Note: the PDK is modified. The flow below ran on ASAP7 with modified .lib files, in which the cells' delays, pin capacitances and power were randomly rescaled. The results are therefore not those of the original ASAP7. The other PDK files (.lef, .gds, wire RC) are unchanged.

`config.mk`:
```
export PLATFORM = asap7
export DESIGN_NAME = mem_interface_flat
export DESIGN_NICKNAME = d
export VERILOG_FILES = /design/src/rtl/mem_interface_if.sv /design/src/rtl/mem_interface.sv /design/src/flat_wrapper.sv
export SDC_FILE = /design/constraint.sdc
export NUM_CORES = 1
export LEC_CHECK = 0
export ABC_CLOCK_PERIOD_IN_PS = 230
export BC_NLDM_LIB_FILES = /design/modified/asap7sc7p5t_AO_RVT_FF_nldm_211120.lib /design/modified/asap7sc7p5t_INVBUF_RVT_FF_nldm_220122.lib /design/modified/asap7sc7p5t_OA_RVT_FF_nldm_211120.lib /design/modified/asap7sc7p5t_SIMPLE_RVT_FF_nldm_211120.lib /design/modified/asap7sc7p5t_SEQ_RVT_FF_nldm_220123.lib
export BUFFER_PORTS_ARGS = -buffer_cell BUFx2_ASAP7_75t_R
export CAP_MARGIN = 20
export CORE_MARGIN = 1.2
export CORE_UTILIZATION = 53
export CORNER = BC
export DETAILED_ROUTE_END_ITERATION = 16
export GPL_TIMING_DRIVEN = 0
export PLACE_DENSITY = 0.87
export RECOVER_POWER = 25
export SYNTH_ARGS = -nofsm -noshare
export SYNTH_HDL_FRONTEND = slang
export SYNTH_SLANG_ARGS = --single-unit
```
`constraint.sdc`:
```
# times in ps, capacitances in fF
create_clock -name clk -period 230 [get_ports clk]
set_input_delay 34.5 -clock clk [delete_from_list [all_inputs] [get_ports clk]]
set_output_delay 34.5 -clock clk [all_outputs]
set_load 2 [all_outputs]
```
`src/rtl/mem_interface_if.sv`:
```
`default_nettype none
// ============================================================================
// Module      : mem_interface_if
// Description : Bundles the datapath-side and memory-side signals of
//               mem_interface.
//               Datapath side : bus_in, MARin, MDRin, start_rd, start_wr,
//                               mdr_out, busy, done
//               Memory side   : mem_addr, mem_din, mem_write, mem_dout
//               Modports      : slave  - the mem_interface block
//                               master - the CPU control unit, datapath and
//                                        memory that surround the block
// Revision    : 1.0 - initial release
// ============================================================================
interface mem_interface_if #(
    parameter int DATA_W = 32,
    parameter int ADDR_W = 9
);
    logic [DATA_W-1:0] bus_in;
    logic              MARin;
    logic              MDRin;
    logic              start_rd;
    logic              start_wr;
    logic [DATA_W-1:0] mdr_out;
    logic              busy;
    logic              done;
    logic [ADDR_W-1:0] mem_addr;
    logic [DATA_W-1:0] mem_din;
    logic              mem_write;
    logic [DATA_W-1:0] mem_dout;

    modport slave (
        input  bus_in, MARin, MDRin, start_rd, start_wr, mem_dout,
        output mdr_out, busy, done, mem_addr, mem_din, mem_write
    );

    modport master (
        output bus_in, MARin, MDRin, start_rd, start_wr, mem_dout,
        input  mdr_out, busy, done, mem_addr, mem_din, mem_write
    );
endinterface
`default_nettype wire

```
`src/rtl/mem_interface.sv`:
```
`default_nettype none
// ============================================================================
// Module      : mem_interface
// Description : CPU-side memory interface. Holds MAR and MDR and sequences
//               one read or write transaction at a time through
//               IDLE -> WAIT (WAIT_STATES cycles) -> ACCESS -> DONE.
//               Ports : clk    - system clock (rising edge)
//                       resetn - asynchronous active-low reset
//                       bus    - mem_interface_if.slave (bus, MAR/MDR load,
//                                start strobes, status, memory port)
// Revision    : 1.0 - initial release
// ============================================================================
module mem_interface #(
    parameter int DATA_W      = 32,
    parameter int ADDR_W      = 9,
    parameter int WAIT_STATES = 1
) (
    input  wire logic         clk,
    input  wire logic         resetn,
    mem_interface_if.slave    bus
);

    typedef enum logic [1:0] {
        S_IDLE   = 2'd0,
        S_WAIT   = 2'd1,
        S_ACCESS = 2'd2,
        S_DONE   = 2'd3
    } state_t;

    typedef enum logic {
        OP_RD = 1'b0,
        OP_WR = 1'b1
    } op_t;

    // The counter is loaded with WAIT_STATES-1 on entry to WAIT and leaves
    // WAIT once it reaches zero, giving exactly WAIT_STATES wait cycles.
    localparam int           c_WAIT_INIT_I = (WAIT_STATES > 0) ? WAIT_STATES - 1 : 0;
    localparam logic [3:0]   c_WAIT_INIT   = 4'(c_WAIT_INIT_I);

    state_t            state_q, state_d;
    op_t               op_q,    op_d;
    logic [3:0]        wcnt_q,  wcnt_d;
    logic [DATA_W-1:0] mar_q,   mar_d;
    logic [DATA_W-1:0] mdr_q,   mdr_d;

    // Upper MAR bits are architecturally visible in the register but do not
    // reach the memory, so addresses wrap modulo 2**ADDR_W.
    logic              w_unused_mar_hi;
    assign w_unused_mar_hi = ^mar_q[DATA_W-1:ADDR_W];

    always_ff @(posedge clk or negedge resetn) begin
        if (!resetn) begin
            state_q <= S_IDLE;
            op_q    <= OP_RD;
            wcnt_q  <= 4'd0;
            mar_q   <= '0;
            mdr_q   <= '0;
        end else begin
            state_q <= state_d;
            op_q    <= op_d;
            wcnt_q  <= wcnt_d;
            mar_q   <= mar_d;
            mdr_q   <= mdr_d;
        end
    end

    always_comb begin
        state_d = state_q;
        op_d    = op_q;
        wcnt_d  = wcnt_q;
        mar_d   = mar_q;
        mdr_d   = mdr_q;

        case (state_q)
            S_IDLE: begin
                // Loads only happen here so MAR/MDR are frozen while a
                // transaction is in flight; a load together with a start
                // makes the transaction use the freshly loaded value.
                if (bus.MARin) mar_d = bus.bus_in;
                if (bus.MDRin) mdr_d = bus.bus_in;
                if (bus.start_wr || bus.start_rd) begin
                    op_d = bus.start_wr ? OP_WR : OP_RD;
                    if (WAIT_STATES > 0) begin
                        state_d = S_WAIT;
                        wcnt_d  = c_WAIT_INIT;
                    end else begin
                        state_d = S_ACCESS;
                    end
                end
            end
            S_WAIT: begin
                if (wcnt_q == 4'd0) begin
                    state_d = S_ACCESS;
                end else begin
                    wcnt_d = wcnt_q - 4'd1;
                end
            end
            S_ACCESS: begin
                // Memory read is combinational; capture it at the closing edge.
                if (op_q == OP_RD) mdr_d = bus.mem_dout;
                state_d = S_DONE;
            end
            S_DONE: begin
                state_d = S_IDLE;
            end
            default: begin
                state_d = S_IDLE;
            end
        endcase
    end

    assign bus.mdr_out   = mdr_q;
    assign bus.mem_din   = mdr_q;
    assign bus.mem_addr  = mar_q[ADDR_W-1:0];
    assign bus.busy      = (state_q != S_IDLE);
    assign bus.done      = (state_q == S_DONE);
    assign bus.mem_write = (state_q == S_ACCESS) && (op_q == OP_WR);

endmodule
`default_nettype wire

```
`src/flat_wrapper.sv`:
```
// flat-port wrapper written by rule: the top's interface ports become plain ports
module mem_interface_flat 
#(
    parameter int DATA_W      = 32,
    parameter int ADDR_W      = 9,
    parameter int WAIT_STATES = 1
)
  (clk, resetn, bus_bus_in, bus_MARin, bus_MDRin, bus_start_rd, bus_start_wr, bus_mem_dout, bus_mdr_out, bus_busy, bus_done, bus_mem_addr, bus_mem_din, bus_mem_write);
  mem_interface_if #(.DATA_W(DATA_W), .ADDR_W(ADDR_W)) bus_i ();
  input  wire logic clk;
  input  wire logic resetn;
  input wire logic [$bits(bus_i.bus_in)-1:0] bus_bus_in;
  input wire logic [$bits(bus_i.MARin)-1:0] bus_MARin;
  input wire logic [$bits(bus_i.MDRin)-1:0] bus_MDRin;
  input wire logic [$bits(bus_i.start_rd)-1:0] bus_start_rd;
  input wire logic [$bits(bus_i.start_wr)-1:0] bus_start_wr;
  input wire logic [$bits(bus_i.mem_dout)-1:0] bus_mem_dout;
  output wire logic [$bits(bus_i.mdr_out)-1:0] bus_mdr_out;
  output wire logic [$bits(bus_i.busy)-1:0] bus_busy;
  output wire logic [$bits(bus_i.done)-1:0] bus_done;
  output wire logic [$bits(bus_i.mem_addr)-1:0] bus_mem_addr;
  output wire logic [$bits(bus_i.mem_din)-1:0] bus_mem_din;
  output wire logic [$bits(bus_i.mem_write)-1:0] bus_mem_write;
  assign bus_i.bus_in = bus_bus_in;
  assign bus_i.MARin = bus_MARin;
  assign bus_i.MDRin = bus_MDRin;
  assign bus_i.start_rd = bus_start_rd;
  assign bus_i.start_wr = bus_start_wr;
  assign bus_i.mem_dout = bus_mem_dout;
  assign bus_mdr_out = bus_i.mdr_out;
  assign bus_busy = bus_i.busy;
  assign bus_done = bus_i.done;
  assign bus_mem_addr = bus_i.mem_addr;
  assign bus_mem_din = bus_i.mem_din;
  assign bus_mem_write = bus_i.mem_write;
  mem_interface #(.DATA_W(DATA_W), .ADDR_W(ADDR_W), .WAIT_STATES(WAIT_STATES)) u_core (.clk(clk), .resetn(resetn), .bus(bus_i));
endmodule
```
`asap7_excerpts/config.mk`:
```
# From asap7/config.mk (excerpt)
# A value set with ?= is a default, which the design's own settings replace.
export DONT_USE_CELLS          = *x1p*_ASAP7* *xp*_ASAP7*
export DONT_USE_CELLS          += SDF* ICG*
export IO_PLACER_H             ?= M4
export IO_PLACER_V             ?= M5
export PLACE_DENSITY ?= 0.60
export MIN_ROUTING_LAYER       ?= M2
export MIN_CLK_ROUTING_LAYER   ?= M4
export MAX_ROUTING_LAYER       ?= M7
```
`asap7_excerpts/tech.lef`:
```
# From asap7/lef/asap7_tech_1x_201209.lef (excerpt)
LAYER M1
  TYPE ROUTING ;
  DIRECTION VERTICAL ;
  PITCH 0.036 ;
  WIDTH 0.018 ;
END M1
LAYER M2
  TYPE ROUTING ;
  DIRECTION HORIZONTAL ;
  WIDTH 0.018 ;
  PITCH 0.045 0.036 ;
END M2
LAYER M3
  TYPE ROUTING ;
  DIRECTION VERTICAL ;
  PITCH 0.036 ;
  WIDTH 0.018 ;
END M3
LAYER M4
  TYPE ROUTING ;
  DIRECTION HORIZONTAL ;
  PITCH 0.048 ;
  WIDTH 0.024 ;
END M4
LAYER M5
  TYPE ROUTING ;
  DIRECTION VERTICAL ;
  PITCH 0.048 ;
  WIDTH 0.024 ;
END M5
LAYER M6
  TYPE ROUTING ;
  DIRECTION HORIZONTAL ;
  PITCH 0.064 ;
  WIDTH 0.032 ;
END M6
LAYER M7
  TYPE ROUTING ;
  DIRECTION VERTICAL ;
  PITCH 0.064 ;
  WIDTH 0.032 ;
  TYPE ROUTING ;
  DIRECTION VERTICAL ;
END M7
# From asap7/lef/asap7sc7p5t_28_R_1x_220121a.lef (excerpt)
SITE asap7sc7p5t
  CLASS CORE ;
  SIZE 0.054 BY 0.270 ;
END asap7sc7p5t
```
`asap7_excerpts/setRC.tcl`:
```
# From asap7/setRC.tcl (excerpt)
# kohm/um and fF/um, for estimates until the routed wires are extracted.
set_layer_rc -layer M2 -resistance 4.62311E-02 -capacitance 1.84542E-01
set_layer_rc -layer M3 -resistance 3.63251E-02 -capacitance 1.53955E-01
set_layer_rc -layer M4 -resistance 2.03083E-02 -capacitance 1.89434E-01
set_layer_rc -layer M5 -resistance 1.93005E-02 -capacitance 1.71593E-01
set_layer_rc -layer M6 -resistance 1.18619E-02 -capacitance 1.76146E-01
set_layer_rc -layer M7 -resistance 1.25311E-02 -capacitance 1.47030E-01
set_wire_rc -signal -resistance 3.23151E-02 -capacitance 1.73323E-01
set_wire_rc -clock -resistance 5.13971E-02 -capacitance 1.44549E-01
```
`asap7_excerpts/modified/cells.lib`:
```
/* modified .lib (not the original values) */
/* Excerpt of the modified library that the flow read. It holds, for a selection of cell families,
   the type with the most total area after synthesis of run 1. It also covers part of the worst
   setup path after synthesis of run 1. Some of that path's arcs have their delay table, with only
   the index points near the path's slews and loads. Where several tables fit an arc's edges, the
   slowest sets its delay; tables that set no delay on this path are left out. The other tables are
   samples, cut to their first index points. Units and nominal conditions, the same in each file,
   are given once. Everything else is left out. */
/* /design/modified/asap7sc7p5t_AO_RVT_FF_nldm_211120.lib (modified) */
library (asap7sc7p5t_AO_RVT_FF_nldm_211120) {
  delay_model : table_lookup;
  capacitive_load_unit (1,ff);
  leakage_power_unit : "1pW";
  time_unit : "1ps";
  voltage_unit : "1V";
  input_threshold_pct_fall : 50;
  input_threshold_pct_rise : 50;
  nom_voltage : 0.77;
  output_threshold_pct_fall : 50;
  output_threshold_pct_rise : 50;
  slew_lower_threshold_pct_fall : 10;
  slew_lower_threshold_pct_rise : 10;
  slew_upper_threshold_pct_fall : 90;
  slew_upper_threshold_pct_rise : 90;
  lu_table_template (delay_template_7x7_x1) {
    variable_1 : input_net_transition;
    variable_2 : total_output_net_capacitance;
  }
  power_lut_template (power_template_7x7_x1) {
    variable_1 : input_transition_time;
    variable_2 : total_output_net_capacitance;
  }
  cell (AO21x2_ASAP7_75t_R) {
    area : 0.10206;
    pin (Y) {
      direction : output;
      function : "(A1 * A2) + (B)";
      max_capacitance : 92.16;
      timing () {
        related_pin : "B";
        timing_sense : positive_unate;
        timing_type : combinational;
        when : "(!A1 * A2)";
        cell_fall (delay_template_7x7_x1) {
          index_1 ("5, 10");
          index_2 ("1.44, 2.88, 5.76");
          values ( \
            "12.7249, 14.4634, 17.3538", \
            "13.5138, 15.2583, 18.1464" \
          );
        }
      }
    }
    pin (A1) {
      direction : input;
      capacitance : 0.625831;
    }
    pin (A2) {
      direction : input;
      capacitance : 0.641914;
    }
    pin (B) {
      direction : input;
      capacitance : 0.642169;
    }
  }
  cell (AOI21x1_ASAP7_75t_R) {
    area : 0.11664;
    leakage_power () {
      value : 50.8993;
    }
    pin (Y) {
      direction : output;
      function : "(!A1 * !B) + (!A2 * !B)";
      max_capacitance : 23.04;
      internal_power () {
        related_pin : "B";
        when : "(!A1 * !A2)";
        rise_power (power_template_7x7_x1) {
          index_1 ("5, 10, 20");
          index_2 ("0.36, 0.72");
          values ( \
            "0.406, 0.411977", \
            "0.399168, 0.402484", \
            "0.404474, 0.40566" \
          );
        }
      }
    }
    pin (A1) {
      direction : input;
      capacitance : 1.25219;
    }
    pin (A2) {
      direction : input;
      capacitance : 1.10067;
    }
    pin (B) {
      direction : input;
      capacitance : 1.25404;
    }
  }
}
/* /design/modified/asap7sc7p5t_INVBUF_RVT_FF_nldm_220122.lib (modified) */
library (asap7sc7p5t_INVBUF_RVT_FF_nldm_211120) {
  lu_table_template (delay_template_7x7_x1) {
    variable_1 : input_net_transition;
    variable_2 : total_output_net_capacitance;
  }
  power_lut_template (power_template_7x7_x1) {
    variable_1 : input_transition_time;
    variable_2 : total_output_net_capacitance;
  }
  cell (BUFx2_ASAP7_75t_R) {
    area : 0.0729;
    leakage_power () {
      value : 48.708;
    }
    pin (Y) {
      direction : output;
      function : "A";
      max_capacitance : 92.16;
      internal_power () {
        related_pin : "A";
        rise_power (power_template_7x7_x1) {
          index_1 ("5, 10, 20");
          index_2 ("1.44, 2.88, 5.76");
          values ( \
            "0.277128, 0.289774, 0.303197", \
            "0.268832, 0.279845, 0.292623", \
            "0.26179, 0.269483, 0.276328" \
          );
        }
      }
    }
    pin (A) {
      direction : input;
      capacitance : 0.507797;
    }
  }
  cell (BUFx6f_ASAP7_75t_R) {
    area : 0.1458;
    pin (Y) {
      direction : output;
      function : "A";
      max_capacitance : 184.32;
      timing () {
        related_pin : "A";
        timing_sense : positive_unate;
        timing_type : combinational;
        cell_fall (delay_template_7x7_x1) {
          index_1 ("5, 10");
          index_2 ("2.88, 5.76");
          values ( \
            "7.69699, 8.77338", \
            "8.82097, 9.88951" \
          );
        }
      }
    }
    pin (A) {
      direction : input;
      capacitance : 1.17318;
    }
  }
  cell (INVx1_ASAP7_75t_R) {
    area : 0.04374;
    leakage_power () {
      value : 18.2651;
    }
    pin (Y) {
      direction : output;
      function : "!A";
      max_capacitance : 46.08;
      timing () {
        related_pin : "A";
        timing_sense : negative_unate;
        timing_type : combinational;
        cell_rise (delay_template_7x7_x1) {
          index_1 ("5, 10, 20");
          index_2 ("0.72, 1.44, 2.88");
          values ( \
            "4.22141, 5.82654, 8.96965", \
            "5.42272, 7.19338, 10.3223", \
            "7.1228, 9.47477, 13.1809" \
          );
        }
      }
    }
    pin (A) {
      direction : input;
      capacitance : 0.806785;
    }
  }
}
/* /design/modified/asap7sc7p5t_OA_RVT_FF_nldm_211120.lib (modified) */
library (asap7sc7p5t_OA_RVT_FF_nldm_211120) {
  lu_table_template (delay_template_7x7_x1) {
    variable_1 : input_net_transition;
    variable_2 : total_output_net_capacitance;
  }
  cell (OA211x2_ASAP7_75t_R) {
    area : 0.11664;
    pin (Y) {
      direction : output;
      function : "(A1 * B * C) + (A2 * B * C)";
      max_capacitance : 92.16;
      timing () {
        related_pin : "A1";
        timing_sense : positive_unate;
        timing_type : combinational;
        cell_fall (delay_template_7x7_x1) {
          index_1 ("10, 20");
          index_2 ("1.44, 2.88");
          values ( \
            "22.4467, 25.1325", \
            "24.5158, 27.1854" \
          );
        }
      }
      timing () {
        related_pin : "C";
        timing_sense : positive_unate;
        timing_type : combinational;
        when : "(A1 * A2 * B)";
        cell_fall (delay_template_7x7_x1) {
          index_1 ("5, 10");
          index_2 ("1.44, 2.88");
          values ( \
            "26.058, 28.8462", \
            "27.5238, 30.3248" \
          );
        }
      }
    }
    pin (A1) {
      direction : input;
      capacitance : 0.443756;
    }
    pin (A2) {
      direction : input;
      capacitance : 0.467744;
    }
    pin (B) {
      direction : input;
      capacitance : 0.358354;
    }
    pin (C) {
      direction : input;
      capacitance : 0.366754;
    }
  }
  cell (OAI21x1_ASAP7_75t_R) {
    area : 0.11664;
    leakage_power () {
      value : 73.2597;
    }
    pin (Y) {
      direction : output;
      function : "(!A1 * !A2) + (!B)";
      max_capacitance : 46.08;
    }
    pin (A1) {
      direction : input;
      capacitance : 1.01615;
    }
    pin (A2) {
      direction : input;
      capacitance : 0.884714;
    }
    pin (B) {
      direction : input;
      capacitance : 1.13069;
    }
  }
}
/* /design/modified/asap7sc7p5t_SIMPLE_RVT_FF_nldm_211120.lib (modified) */
library (asap7sc7p5t_SIMPLE_RVT_FF_nldm_250407) {
  lu_table_template (delay_template_7x7) {
    variable_1 : input_net_transition;
    variable_2 : total_output_net_capacitance;
  }
  cell (AND3x1_ASAP7_75t_R) {
    area : 0.08748;
    cell_leakage_power : 38.6894;
    leakage_power () {
      value : 38.6894;
    }
    pin (Y) {
      direction : output;
      function : "(A * B * C)";
      max_capacitance : 46.08;
      timing () {
        related_pin : "A";
        timing_sense : positive_unate;
        timing_type : combinational;
        cell_rise (delay_template_7x7) {
          index_1 ("5, 10, 20");
          index_2 ("0.72, 1.44");
          values ( \
            "8.49823, 9.87941", \
            "9.17573, 10.5492", \
            "10.5187, 11.8994" \
          );
        }
      }
    }
    pin (A) {
      direction : input;
      capacitance : 0.56839;
    }
    pin (B) {
      direction : input;
      capacitance : 0.532829;
    }
    pin (C) {
      direction : input;
      capacitance : 0.561513;
    }
  }
  cell (NAND2x1_ASAP7_75t_R) {
    area : 0.08748;
    cell_leakage_power : 51.8462;
    leakage_power () {
      value : 51.8462;
    }
    pin (Y) {
      direction : output;
      function : "(!A) + (!B)";
      max_capacitance : 46.08;
      timing () {
        related_pin : "A";
        timing_sense : negative_unate;
        timing_type : combinational;
        cell_rise (delay_template_7x7) {
          index_1 ("5, 10");
          index_2 ("0.72, 1.44, 2.88");
          values ( \
            "4.57541, 5.75675, 8.05309", \
            "5.54245, 6.73084, 9.04281" \
          );
        }
      }
    }
    pin (A) {
      direction : input;
      capacitance : 1.07898;
    }
    pin (B) {
      direction : input;
      capacitance : 1.08055;
    }
  }
  cell (NOR2x1_ASAP7_75t_R) {
    area : 0.08748;
    cell_leakage_power : 44.038;
    leakage_power () {
      value : 44.038;
    }
    pin (Y) {
      direction : output;
      function : "(!A * !B)";
      max_capacitance : 46.08;
      timing () {
        related_pin : "A";
        timing_sense : negative_unate;
        timing_type : combinational;
        cell_rise (delay_template_7x7) {
          index_1 ("5, 10, 20");
          index_2 ("0.72, 1.44");
          values ( \
            "4.46188, 5.70414", \
            "5.26333, 6.54524", \
            "6.29585, 7.82425" \
          );
        }
      }
    }
    pin (A) {
      direction : input;
      capacitance : 1.08944;
    }
    pin (B) {
      direction : input;
      capacitance : 1.10419;
    }
  }
  cell (OR3x1_ASAP7_75t_R) {
    area : 0.08748;
    cell_leakage_power : 60.4296;
    leakage_power () {
      value : 60.4296;
    }
    pin (Y) {
      direction : output;
      function : "(A) + (B) + (C)";
      max_capacitance : 46.08;
      timing () {
        related_pin : "A";
        timing_sense : positive_unate;
        timing_type : combinational;
        cell_rise (delay_template_7x7) {
          index_1 ("5, 10");
          index_2 ("0.72, 1.44");
          values ( \
            "6.79016, 8.20495", \
            "7.7467, 9.16327" \
          );
        }
      }
    }
    pin (A) {
      direction : input;
      capacitance : 0.588326;
    }
    pin (B) {
      direction : input;
      capacitance : 0.551868;
    }
    pin (C) {
      direction : input;
      capacitance : 0.581641;
    }
  }
  cell (TIEHIx1_ASAP7_75t_R) {
    area : 0.04374;
    cell_leakage_power : 0.665931;
    leakage_power () {
      value : 0.665931;
    }
    pin (H) {
      direction : output;
      function : "1";
    }
  }
}
/* /design/modified/asap7sc7p5t_SEQ_RVT_FF_nldm_220123.lib (modified) */
library (asap7sc7p5t_SEQ_RVT_FF_nldm_220123) {
  lu_table_template (delay_template_7x7) {
    variable_1 : input_net_transition;
    variable_2 : total_output_net_capacitance;
  }
  power_lut_template (passive_power_template_7x1) {
    variable_1 : input_transition_time;
  }
  cell (DFFASRHQNx1_ASAP7_75t_R) {
    area : 0.37908;
    leakage_power () {
      value : 106.776;
    }
    pin (QN) {
      direction : output;
      function : "IQN";
      max_capacitance : 46.08;
      timing () {
        related_pin : "CLK";
        timing_sense : non_unate;
        timing_type : rising_edge;
        cell_fall (delay_template_7x7) {
          index_1 ("5, 10");
          index_2 ("0.72, 1.44");
          values ( \
            "20.0873, 22.2424", \
            "20.93, 23.0878" \
          );
        }
      }
    }
    pin (CLK) {
      direction : input;
      capacitance : 0.432711;
      internal_power () {
        when : "(!D * !RESETN * !SETN * !QN)";
        rise_power (passive_power_template_7x1) {
          index_1 ("5, 10");
          values ( \
            "0.43485, 0.428558" \
          );
        }
      }
    }
    pin (D) {
      direction : input;
      capacitance : 0.536149;
    }
    pin (RESETN) {
      direction : input;
      capacitance : 0.690502;
    }
    pin (SETN) {
      direction : input;
      capacitance : 1.00144;
    }
    ff (IQN,IQNN) {
      clear : "!SETN";
      clocked_on : "CLK";
      next_state : "!D";
      preset : "!RESETN";
    }
  }
}
```
Results with the modified .lib:
; Yosys cells after proc, flatten, opt, wreduce, memory -nomap -nowiden
; Cells that the tools add are included.
[word_totals]
regBits = 48
inputBits = 70
out_inout_bits = 76
wordCells = 36
[op_classes]
n_addsub = 1
eq_ne = 8
n_mux = 10
n_reduce_logical = 12
[ops]
columns = cell, n
row1 = two-way mux 32 bit, 2
row2 = case mux 32 bit (2 select lines), 1
row3 = two-way mux 4 bit, 2
row4 = case mux 2 bit (4 select lines), 1
row5 = case mux 4 bit (2 select lines), 1
row6 = "inequality test 2 bit, second input constant", 3
row7 = AND reduction 2 bit, 3
row8 = AND reduction 3 bit, 2
row9 = nonzero test 2 bit, 3
row10 = "equality test 2 bit, second input constant", 2
row11 = logical NOT 4 bit, 1
row12 = two-way mux 2 bit, 2
row13 = "inequality test 2 x 1 -> 1 bit, second input constant", 2
row14 = "subtractor 4 x 1 -> 4 bit, second input constant", 1
row15 = "equality test 2 x 1 -> 1 bit, second input constant", 1
row16 = logical NOT 2 bit, 1
row17 = logical AND 1 bit, 1
row18 = logical OR 1 bit, 1
row19 = two-way mux 1 bit, 1

; Logic depth before layout (Yosys ltp)
; Gate-level depths: netlist of run 1.
[logic_depth]
ltp_word = 3
mapped_depth = 6
ltp_nobuf = 4

; Worst setup path after synthesis of run 1
; No wires, ideal clock.
[synth_timing]
kind = reg2reg
startpoint = reg u_core.state_q[0]
endpoint = reg u_core.wcnt_q[1]
setup_ps = 2.6
arrival_time_ps = 105.9
required_ps = 227.4
setup_slack_ps = 121.5
path_stages_with_launch = 6
n_path_buf = 1
period_less_slack_ps = 108.5
cell_sequence = DFFASRHQNx1 > BUFx6f > OA211x2 > OA211x2 > OA21x2 > AO21x2
[synth_via]
elab_chain_len = 3
elab_cells_between_ends = 7
cone_classes = eq/ne (3) / mux (1) / reduce/logical (3)
[synth_lines]
columns = element, line_no
row1 = from (decl), mem_interface.sv:40  ; state_t state_q, state_d;
row2 = from (signal assigned), mem_interface.sv:59  ; state_q <= state_d;
row3 = equality test 2 x 1 -> 1 bit or logical NOT 2 bit (tied branches), mem_interface.sv:74  ; case (state_q)
row4 = inequality test 2 bit (no line) (tied with other cells), n/a
row5 = AND reduction 3 bit (no line), n/a
row6 = to (signal assigned), mem_interface.sv:61  ; wcnt_q <= wcnt_d;
row7 = to (decl), mem_interface.sv:42  ; logic [3:0] wcnt_q, wcnt_d;
; Several ways; a longest one is shown, not always the timed one.
; A chain may end at the register's enable or synchronous reset.

; Final worst setup path of run 1
[layout_timing]
startpoint = reg u_core.state_q[1]
endpoint = out bus_done
[layout_via]
elab_chain_len = 1
[layout_lines]
columns = element, line_no
row1 = equality test 2 bit, mem_interface.sv:116  ; assign bus.done = (state_q == S_DONE);
row2 = to (decl), flat_wrapper.sv:20  ; output wire logic [$bits(bus_i.done)-1:0] bus_done;
; No other way between the ends.

; Use of the excerpt's cells after synthesis of run 1
[synth_cells_by_type]
columns = cell, n, area_um2
row1 = DFFASRHQNx1, 48, 18.196
row2 = BUFx2, 56, 4.082
row3 = AOI21x1, 33, 3.849
row4 = OAI21x1, 33, 3.849
row5 = OR3x1, 33, 2.887
row6 = INVx1, 48, 2.100
row7 = NOR2x1, 13, 1.137
row8 = NAND2x1, 5, 0.437
row9 = AND3x1, 4, 0.350
row10 = OA211x2, 2, 0.233
row11 = BUFx6f, 1, 0.146
row12 = AO21x2, 1, 0.102
row13 = TIEHIx1, 1, 0.044
row14 = other types (7), 54, 5.424
row15 = total, 332, 42.836

; Slew, load and delay along the worst setup path after synthesis of run 1
; No wires, ideal clock.
[synth_launch]
kind = reg2reg
launch_clk_at_ps = 0.0
[synth_arcs]
columns = cell, pins, edges, input_transition_ps, fanout, output_load_fF, arc_delay_ps, t_out_ps
row1 = DFFASRHQNx1, CLK to QN, rise to fall, 0.0, 1, 1.17, 20.6, 20.6
row2 = BUFx6f, A to Y, fall to fall, 9.5, 9, 5.44, 9.7, 30.3
row3 = OA211x2, C to Y, fall to fall, 5.3, 2, 1.84, 26.9, 57.2
row4 = OA211x2, A1 to Y, fall to fall, 11.8, 1, 0.53, 21.1, 78.3
row5 = OA21x2, A2 to Y, fall to fall, 8.6, 1, 0.64, 15.9, 94.2
row6 = AO21x2, B to Y, fall to fall, 5.9, 1, 0.53, 11.8, 105.9
[synth_capture]
arrival_time_ps = 105.9
required_ps = 227.4
setup_slack_ps = 121.5

Results with the modified .lib:
==> results of run 1 <==
## per-layer routing
metal	GRT usage	wire length (um)	up-vias
M6	0	0	0
M2	0.1979	322	1842
M4	0.04476	159	86
M7	0	0	-
M1	-	-	1404
M5	0.04471	86	0
M3	0.1957	469	300
## cell usage in the layout, fill, tap and decap left out
| cell type | instances |
|---|---|
| BUFx2 | 206 |
| BUFx12 | 1 |
| AOI21x1 | 33 |
| OR3x1 | 33 |
| INVx2 | 1 |
| TIEHIx1 | 48 |
| NOR2x1 | 13 |
| AND3x1 | 4 |
| BUFx16f | 1 |
| AO221x1 | 1 |
| AO21x2 | 1 |
| AO32x1 | 1 |
| AND2x2 | 3 |
| INVx1 | 48 |
| NOR3x1 | 1 |
| NAND2x1 | 5 |
| AND4x1 | 2 |
| OAI21x1 | 33 |
| BUFx6f | 1 |
| DFFASRHQNx1 | 48 |
| OA211x2 | 2 |
| OA21x2 | 35 |
| AO21x1 | 11 |
## cell families after synthesis
family | after synthesis | share of synthesized area
other cells | 1 | 0.001021
buf+inv | 105 | 0.1477
compound gates | 117 | 0.2995
simple gates | 61 | 0.1270
flops | 48 | 0.4248
## worst paths after layout
check / start / end / slack [ps] / cells past startpoint
hold reg to reg: u_core.wcnt_q[3]$_DFFE_PN0P_ / u_core.wcnt_q[3]$_DFFE_PN0P_ / 23 / 1
min in group asynchronous: resetn / u_core.mar_q[1]$_DFFE_PN0P_ / 24 / 1
setup reg to reg: u_core.state_q[0]$_DFFE_PN0P_ / u_core.wcnt_q[1]$_DFFE_PN0P_ / 117 / 5
setup / recovery: u_core.state_q[1]$_DFFE_PN0P_ / bus_done / 88 / 4
max in group asynchronous: resetn / u_core.wcnt_q[1]$_DFFE_PN0P_ / 180 / 1
hold / removal: bus_bus_in[2] / u_core.mar_q[2]$_DFFE_PN0P_ / 18 / 2
## power groups by stage
stage          combinational [W]  sequential (W)  clock [W]
2_1_floorplan            0.00112        0.000803          0
3_3_place_gp             0.00155        0.000815          0
3_5_place_dp             0.00157        0.000820          0
4_1_cts                  0.00157        0.000806   0.000217
5_1_grt                  0.00163        0.000816   0.000224
6_report                 0.00156        0.000805   0.000216
## critical path, delay by kind of cell, from the launching register on
kind                   cells  cell delay (ps)
buffers and inverters      3               43
flip-flops                 1               30
AND/OR/NAND/NOR            1                7
## metrics by stage
stage / util / setup slack (ps) / hold slack (ps) / cells
CTS: 0.7574 / 88.13 / 17.76 / 596
detailed placement: 0.7447 / 110.5 / 23.33 / 588
global placement: 0.7447 / 111.2 / 23.00 / 588
finish: 0.7574 / 87.77 / 17.76 / 596
global route: 0.7574 / 82.81 / 16.71 / 596
floorplan: - / 121.5 / 22.10 / 379
## sequential cells by signal, summed over array words and instances, names as in the netlist
| name | count |
|---|---|
| u_core.bus.mdr_out | 32 |
| u_core.mar_q | 9 |
| u_core.wcnt_q | 4 |
| u_core.state_q | 2 |
| u_core.op_q | 1 |
## final cells by class
type,count,area share
plain buffers,57,0.07252
inverters,48,0.03601
tie cells,48,0.03601
flip-flops and latches,48,0.3121
well taps,64,0.03201
clock inverters,1,0.001000
clock buffers,7,0.01575
multi-input cells,178,0.3133
repair buffers,145,0.1813
==> metrics.txt, run 1 <==
Placed Area=57.33 um^2; H-tree lvl count=2; Most common cell on crit path=BUFx2; worst-skew pair later-pin latency=26 ps; clk_skew=2.392 ps; Clock Power Share=0.084; Max IR drop VDD=10760 uV; Post-CTS Setup Bufs=0; status=complete, no violations; crit-path cells=BUFx2 > BUFx2 > NOR2x1 > BUFx2; nets@finish=601; Seq. cell area=18.20 um^2; Port Buf Inserts=145; flops & latches, synth=48; Primary FF master, synth=DFFASRHQNx1; leakage=18.13 nW; grt total ovfl=0; Max Cap Viol=0; post-CTS resize count=0; dpl hpwl=858 um; CTS Hold Bufs=0; global-route wire length before repair=1634 um; largest net degree at the start of global routing=49; Synth Cell Area=42.84 um^2; clk slew on worst S/H paths=20 ps; top cell type's share of synthesized area=0.4248; share of layout cells above drive strength 1=0.4718; Fin Setup TNS=0 ps; drt pass-1 iters=3; synth top area cells=DFFASRHQNx1, BUFx2, AOI21x1; Remaining DRCs=0; asr flop ratio synth=1.000; CP max stage cell=DFFASRHQNx1; Max-slew headroom=0.6822; vias in the first global route=3593; Die Y=11.39 um; Clock Sinks=48; CTS max path bufs=2; synthesis-to-finish area growth=36.11%; Comb power frac=0.604; Post-Route WL=1037 um; IO Count=146; Fin. Hold Viols=0; count leader, synth=BUFx2; switch share=0.3680; vias per cell=6.094; initial drt markers=72; routed vias=3632; Worst Tran Pin Value=101.7 ps; RSZ-0062 raised after global routing=false; Max Freq=7031 MHz; Initial Util=0.5564; Seq/Total Area, Yosys=0.4248; final RePlAce weighted congestion=0.5392; antenna diode count=0; GRT Util Overall=0.09831; WP data arrival=108 ps; sw power=0.0009503 W; Post-synth top cells=BUFx2, DFFASRHQNx1, INVx1; Post-Synthesis Cells=332; Fillers=424; cell internal pwr=0.001632 W; element type at the critical path end=primary output; Clock Root Buffer=BUFx2; cell row count=32; Startpoint Class=register; die width=11.39 um; crit path time final=142.2 ps; Power, Total=0.002583 W; Worst Hold Class=primary input to register; Critical Path RT=196 ps; multi-input logic area=18.27 um^2; TritonCTS buffer count=5; post-synth top area cell=DFFASRHQNx1; Routed WL per cell=1.740 um; final instance area=58.31 um^2; Synth Area per Inst=0.1290 um^2; CORE AREA=76.98 um^2; CTS tree=done; worst setup path class=register to primary output; setup violators final=0; post-route ant nets=0; Ys Warns=1; CP max stage delay=30 ps; die area=129.7 um^2; Seq pwr share=0.312; Final period util=0.6184; synth unique cells=20; Final Max Slew Viols=0; pwr/cell area=44290 nW/um^2; CP Max Fanout=10
(Power assumes the default switching activity.)
==> run 2, diff against run 1 <==
ABC_AREA = 1   (was not set)
ABC_CLOCK_PERIOD_IN_PS = 120   (was 230)
CORE_UTILIZATION = 47   (was 53)
PLACE_DENSITY = 0.79   (was 0.87)
clock period = 120 ps   (was 230 ps; I/O delays follow)
Results with the modified .lib:
==> run 2 against run 1 <==
  * Register-to-register slack lost 110 ps
  * Cell area grew 17%
  * Critical endpoint is now u_core.bus.mdr_out[11]$_DFFE_PN0P_
  * Worst setup slack lost 80 ps
  * Sequential power grew 80%
  * First-iteration DRC count shrank 33%
==> metrics.txt, run 2 <==
Most common cell on crit path=NAND2x2; post-route ant nets=0 (unchanged); Initial Util=0.4838 (-0.07267); Final period util=0.9355; top cell type's share of synthesized area=0.3517 (-0.07303); flops & latches, synth=48 (unchanged); routed vias=3676 (+1.2%); Critical Path RT=138 ps (-57 ps); Final Max Slew Viols=0 (unchanged); leakage=25.66 nW (+42%); Synth Cell Area=51.73 um^2 (+21%); Clock Root Buffer=BUFx2; most frequent cells in the layout=BUFx2, NAND2x1, NAND2x2, DFFASRHQNx1, TIEHIx1; synth top area cells=DFFASRHQNx1, NAND2x1, NAND2x2; Worst Tran Pin Value=120.3 ps (+18.61 ps); CORE AREA=106.9 um^2 (+39%); Max-slew headroom=0.6240 (-0.05816); Max IR drop VDD=28270 uV (+160%); CP bufs+invs=3 (unchanged); Clock Sinks=48 (unchanged); RSZ-0062 raised after global routing=false; Synth Area per Inst=0.1274 um^2 (-1.2%); WP data arrival=130 ps (+23 ps); Fin. Hold Viols=0 (unchanged); vias per cell=5.335 (-12%); die width=12.89 um (+13%); CTS max path bufs=2 (unchanged); worst setup path class=register to register; status=complete, no violations; Die Y=12.89 um (+13%); initial drt markers=48 (-33%); global-route wire length before repair=1710 um (+4.7%); Core Util, Final=0.6384 (-0.1190); pwr/cell area=83560 nW/um^2 (+89%); crit-path cells=BUFx6f > INVx3 > NOR2x2 > NAND2x2 > NAND2x2 > BUFx2 > NAND2x1 > NAND2x2; Max Freq=8908 MHz; share of layout cells above drive strength 1=0.4584 (-0.01340); CP max stage delay=24 ps (-6 ps); Seq/Total Area, Yosys=0.3517 (-0.07303); Fillers=622 (+47%); nets@finish=682 (+13%); clk slew on worst S/H paths=24 ps (+4 ps); setup violators final=0 (unchanged); Placement Setup Slack=15.68 ps (-94.82 ps); Startpoint Class=register; worst-skew pair later-pin latency=28 ps (+3 ps); element type at the critical path end=register; cell row count=38 (+19%); antenna diode count=0 (unchanged); CP Max Fanout=10 (unchanged); post-synth top area cell=DFFASRHQNx1; dpl hpwl=867.5 um (+1.1%); synthesis-to-finish area growth=31.96%; Worst Hold Class=primary input to register; commonest non-fill, non-tap cell in the layout=BUFx2; Post-CTS Setup Bufs=0 (unchanged); count leader, synth=NAND2x1; Post-Synthesis Cells=406 (+22%); CP max stage cell=DFFASRHQNx1; crit path time final=112.3 ps; CTS tree=done; crit-path leading delay family=simple AND/OR/NAND/NOR gates; setup slack after layout=7.736 ps (-80.03 ps); largest net degree at the start of global routing=49 (unchanged); Primary FF master, synth=DFFASRHQNx1; Post-Route WL=1060 um (+2.2%); Ys Warns=1 (unchanged); IO Count=146 (unchanged); H-tree lvl count=2 (unchanged); Fin Setup TNS=0 ps (unchanged); Routed WL per cell=1.538 um (-12%); clk_skew=4.375 ps (+1.984 ps); Post-synth top cells=NAND2x1, NAND2x2, DFFASRHQNx1; grt total ovfl=0 (unchanged); Remaining DRCs=0 (unchanged); TritonCTS buffer count=5 (unchanged); GRT Util Overall=0.07982 (-0.01849); asr flop ratio synth=1.000 (unchanged); drt pass-1 iters=4 (+1); vias in the first global route=3721 (+3.6%); Port Buf Inserts=145 (unchanged); Max Cap Viol=0 (unchanged); synth unique cells=19 (-5.0%); final RePlAce weighted congestion=0.5199 (-3.6%); die area=166.2 um^2 (+28%); max reg flops=32 (unchanged)
## run 2: worst paths after layout
path	start	to	slack [ps]	cells past startpoint
setup / recovery	u_core.state_q[0]$_DFFE_PN0P_	u_core.bus.mdr_out[11]$_DFFE_PN0P_	8	8
hold / removal	bus_bus_in[6]	u_core.mar_q[6]$_DFFE_PN0P_	1	2
setup reg to reg	u_core.state_q[0]$_DFFE_PN0P_	u_core.bus.mdr_out[11]$_DFFE_PN0P_	8	8
hold reg to reg	u_core.bus.mdr_out[31]$_DFFE_PN0P_	u_core.bus.mdr_out[31]$_DFFE_PN0P_	29	3
max in group asynchronous	resetn	u_core.bus.mdr_out[16]$_DFFE_PN0P_	83	1
min in group asynchronous	resetn	u_core.bus.mdr_out[10]$_DFFE_PN0P_	7	1
## run 2: cell type report
cell class,instances,area [um^2],area share
tie cells,48,2.100,0.03076
multi-input cells,257,26.68,0.3909
repair buffers,152,11.08,0.1623
clock buffers,8,1.181,0.01730
plain buffers,49,4.505,0.06600
well taps,76,2.216,0.03246
flip-flops and latches,48,18.20,0.2666
inverters,51,2.304,0.03375
## run 2: where the power goes
part	internal, W	switching [W]	total, W
combinational	0.00177	0.00200	0.00376
sequential	0.00131	0.000142	0.00145
clock	0.000299	0.000189	0.000488
## run 2: kinds of logic after synthesis
group | Yosys count | share of synthesized area
AOI/OAI and AO/OA | 14 | 0.02480
buffers and inverters | 100 | 0.1316
DFF | 48 | 0.3517
other | 1 | 0.0008455
and+or+nand+nor | 243 | 0.4910
## run 2: metrics by stage
stage / cell area, um^2 / hold WS [ps] / std cells / power [W]
floorplan: 53.79 / 8.703 / 453 / 0.004392
global placement: 66.57 / 28.40 / 674 / 0.005226
detailed placement: 66.57 / 29.19 / 674 / 0.005280
CTS: 67.83 / 0.2069 / 683 / 0.005756
global route: 68.26 / -0.04542 / 689 / 0.005914
finish: 68.26 / 1.195 / 689 / 0.005704
## run 2: timing repair
action / in CTS / in global routing
endpoints found under the hold margin: 1 / 6
resized for setup: 0 / 0
hold buffers: 1 / 6
## run 2: routing by layer
metal	wire length (um)	up-vias	GRT usage
M1	-	1502	-
M2	367	1887	0.1630
M3	499	216	0.1600
M4	130	71	0.03880
M5	63	0	0.02985
M6	0	0	0
M7	0	-	0
## run 2: worst reg2reg max path, delay by kind of cell (launching register included)
| family | cells | stage delay, ps |
|---|---|---|
| buffers and inverters | 3 | 37 |
| and+or+nand+nor | 5 | 40 |
| DFF | 1 | 24 |
==> run 3, diff against run 2 <==
ABC_CLOCK_PERIOD_IN_PS = 140   (was 120)
CORE_UTILIZATION = 56   (was 47)
PLACE_DENSITY = 0.88   (was 0.79)
clock period = 140 ps   (was 120 ps; I/O delays follow)
Results with the modified .lib:
==> run 3 against run 2 <==
  * Via count down 1.4%
  * Cell area shrank 1.6%
  * Clock power is 40% lower
  * Combinational power decreased by 14%
  * First-iteration DRC count is 88% higher
  * Final cell count shrank 1.9%
  * Routed wire length shrank 2.0%
  * Flip-flop and latch count stayed put
  * Clock skew fell by 0.92 ps
  * Global-route usage increased by 0.89 points
  * Critical endpoint is now bus_mem_write
  * Worst setup slack better by 23 ps
  * Core utilization rose by 11 points
==> metrics.txt, run 3 (same netlist as run 2, synthesis figures left out) <==
antenna diode count=0 (unchanged); Startpoint Class=register; final RePlAce weighted congestion=0.5345 (+2.8%); Remaining DRCs=0 (unchanged); Final Max Slew Viols=0 (unchanged); worst-skew pair later-pin latency=26 ps (-2 ps); final instance area=67.17 um^2 (-1.6%); dpl hpwl=861.7 um (-0.67%); CORE AREA=90.32 um^2 (-16%); worst setup path class=register to primary output; H-tree lvl count=2 (unchanged); vias in the first global route=3588 (-3.6%); post-route ant nets=0 (unchanged); RSZ-0062 raised after global routing=false; max reg flops=32 (unchanged); Core Util, Final=0.7437 (+0.1053); setup violators final=0 (unchanged); global-route wire length before repair=1704 um (-0.35%); Worst Hold Class=primary input to register; Max Cap Viol=0 (unchanged); Clock Sinks=48 (unchanged); CTS max path bufs=2 (unchanged); synthesis-to-finish area growth=29.85%; Placed Area=66.40 um^2 (-0.26%); grt total ovfl=0 (unchanged); Fin Setup TNS=0 ps (unchanged); CP Max Fanout=9 (-1); die area=144.3 um^2 (-13%); initial drt markers=90 (+88%); pwr/cell area=70870 nW/um^2 (-15%); Routed WL per cell=1.537 um (about the same); nets@finish=675 (-1.0%); Post-CTS Setup Bufs=0 (unchanged); Max-slew headroom=0.6805 (+0.05650); CTS Hold Bufs=0 (-1); Max Freq=9118 MHz; post-CTS resize count=0 (unchanged); GRT Util Overall=0.08869 (+0.008872); Fillers=518 (-17%); clk slew on worst S/H paths=21 ps (-3 ps); vias per cell=5.364 (+0.54%); Seq. cell area=18.20 um^2 (unchanged); Worst Tran Pin Value=102.2 ps (-18.08 ps); clk_skew=3.460 ps (-0.9152 ps); die width=12.01 um (-6.8%); Initial Util=0.5727 (+0.08895); Max IR drop VDD=21230 uV (-25%); Clock Root Buffer=BUFx2; Die Y=12.01 um (-6.8%); Fin. Hold Viols=0 (unchanged); Port Buf Inserts=145 (unchanged); largest net degree at the start of global routing=49 (unchanged); crit path time final=109.7 ps; Post-Route WL=1039 um (-2.0%); Critical Path RT=119 ps (-19 ps); drt pass-1 iters=3 (-1); leakage=25.23 nW (-1.7%); WP data arrival=89 ps (-42 ps); TritonCTS buffer count=5 (unchanged); Final period util=0.7834; CTS tree=done; cell row count=35 (-7.9%); element type at the critical path end=primary output; status=complete, no violations; share of layout cells above drive strength 1=0.4521 (-0.006256); IO Count=146 (unchanged); multi-input logic area=26.68 um^2 (unchanged); commonest non-fill, non-tap cell in the layout=BUFx2; routed vias=3626 (-1.4%); most frequent cells in the layout=BUFx2, NAND2x1, NAND2x2, DFFASRHQNx1, TIEHIx1
## run 3: changes by cell type in the layout (fill, tap and decap cells not counted)
cell     before  now
BUFx16f       2    0
BUFx2       198  191
BUFx8         1    2
INVx2         3    4
## run 3: final cells by class
cell class	count	share of cell area
timing repair buffer	145	0.1574
sequential	48	0.2709
tap	70	0.03039
clock inverter	1	0.0008682
multi-input combinational	257	0.3972
clock buffer	7	0.01064
tie	48	0.03126
buffer	49	0.06707
inverter	51	0.03430
## run 3: final timing paths
| path | cells after the start | endpoint | startpoint | slack, ps |
|---|---|---|---|---|
| setup / recovery | 4 | bus_mem_write | u_core.state_q[1]$_DFFE_PN0P_ | 30 |
| hold / removal | 2 | u_core.mar_q[2]$_DFFE_PN0P_ | bus_bus_in[2] | 5 |
| setup reg to reg | 9 | u_core.bus.mdr_out[5]$_DFFE_PN0P_ | u_core.state_q[0]$_DFFE_PN0P_ | 32 |
| hold reg to reg | 3 | u_core.bus.mdr_out[26]$_DFFE_PN0P_ | u_core.bus.mdr_out[26]$_DFFE_PN0P_ | 30 |
| max in group asynchronous | 1 | u_core.state_q[0]$_DFFE_PN0P_ | resetn | 103 |
| min in group asynchronous | 1 | u_core.bus.mdr_out[13]$_DFFE_PN0P_ | resetn | 15 |
## run 3: critical path: stages, from the launching register on
cell	delay [ps]
DFFASRHQNx1	24
BUFx6f	11
INVx1	8
AND3x1	10
BUFx2	9
## run 3: power breakdown
part | switching [W] | total [W] | internal [W] | leakage, nW
combinational | 0.00171 | 0.00322 | 0.00151 | 21.9
sequential | 0.000123 | 0.00125 | 0.00112 | 3.06
clock | 0.000152 | 0.000293 | 0.000142 | 0.311
## run 3: stage by stage
step                hold WS [ps]  setup WS, ps  total power [W]  cells
floorplan                  11.70         43.92         0.003764    453
global placement           29.57         36.27         0.004473    668
detailed placement         29.59         35.63         0.004518    668
CTS                        4.883         30.99         0.004797    676
global route               3.304         26.76         0.004928    676
finish                     5.048         30.32         0.004760    676
## run 3: metal layers
metal / routed length (um) / up-vias / GRT usage
M5: 74 / 0 / 0.03959
M1: - / 1488 / -
M7: 0 / - / 0
M4: 115 / 78 / 0.03840
M6: 0 / 0 / 0
M2: 355 / 1829 / 0.1837
M3: 493 / 231 / 0.1742
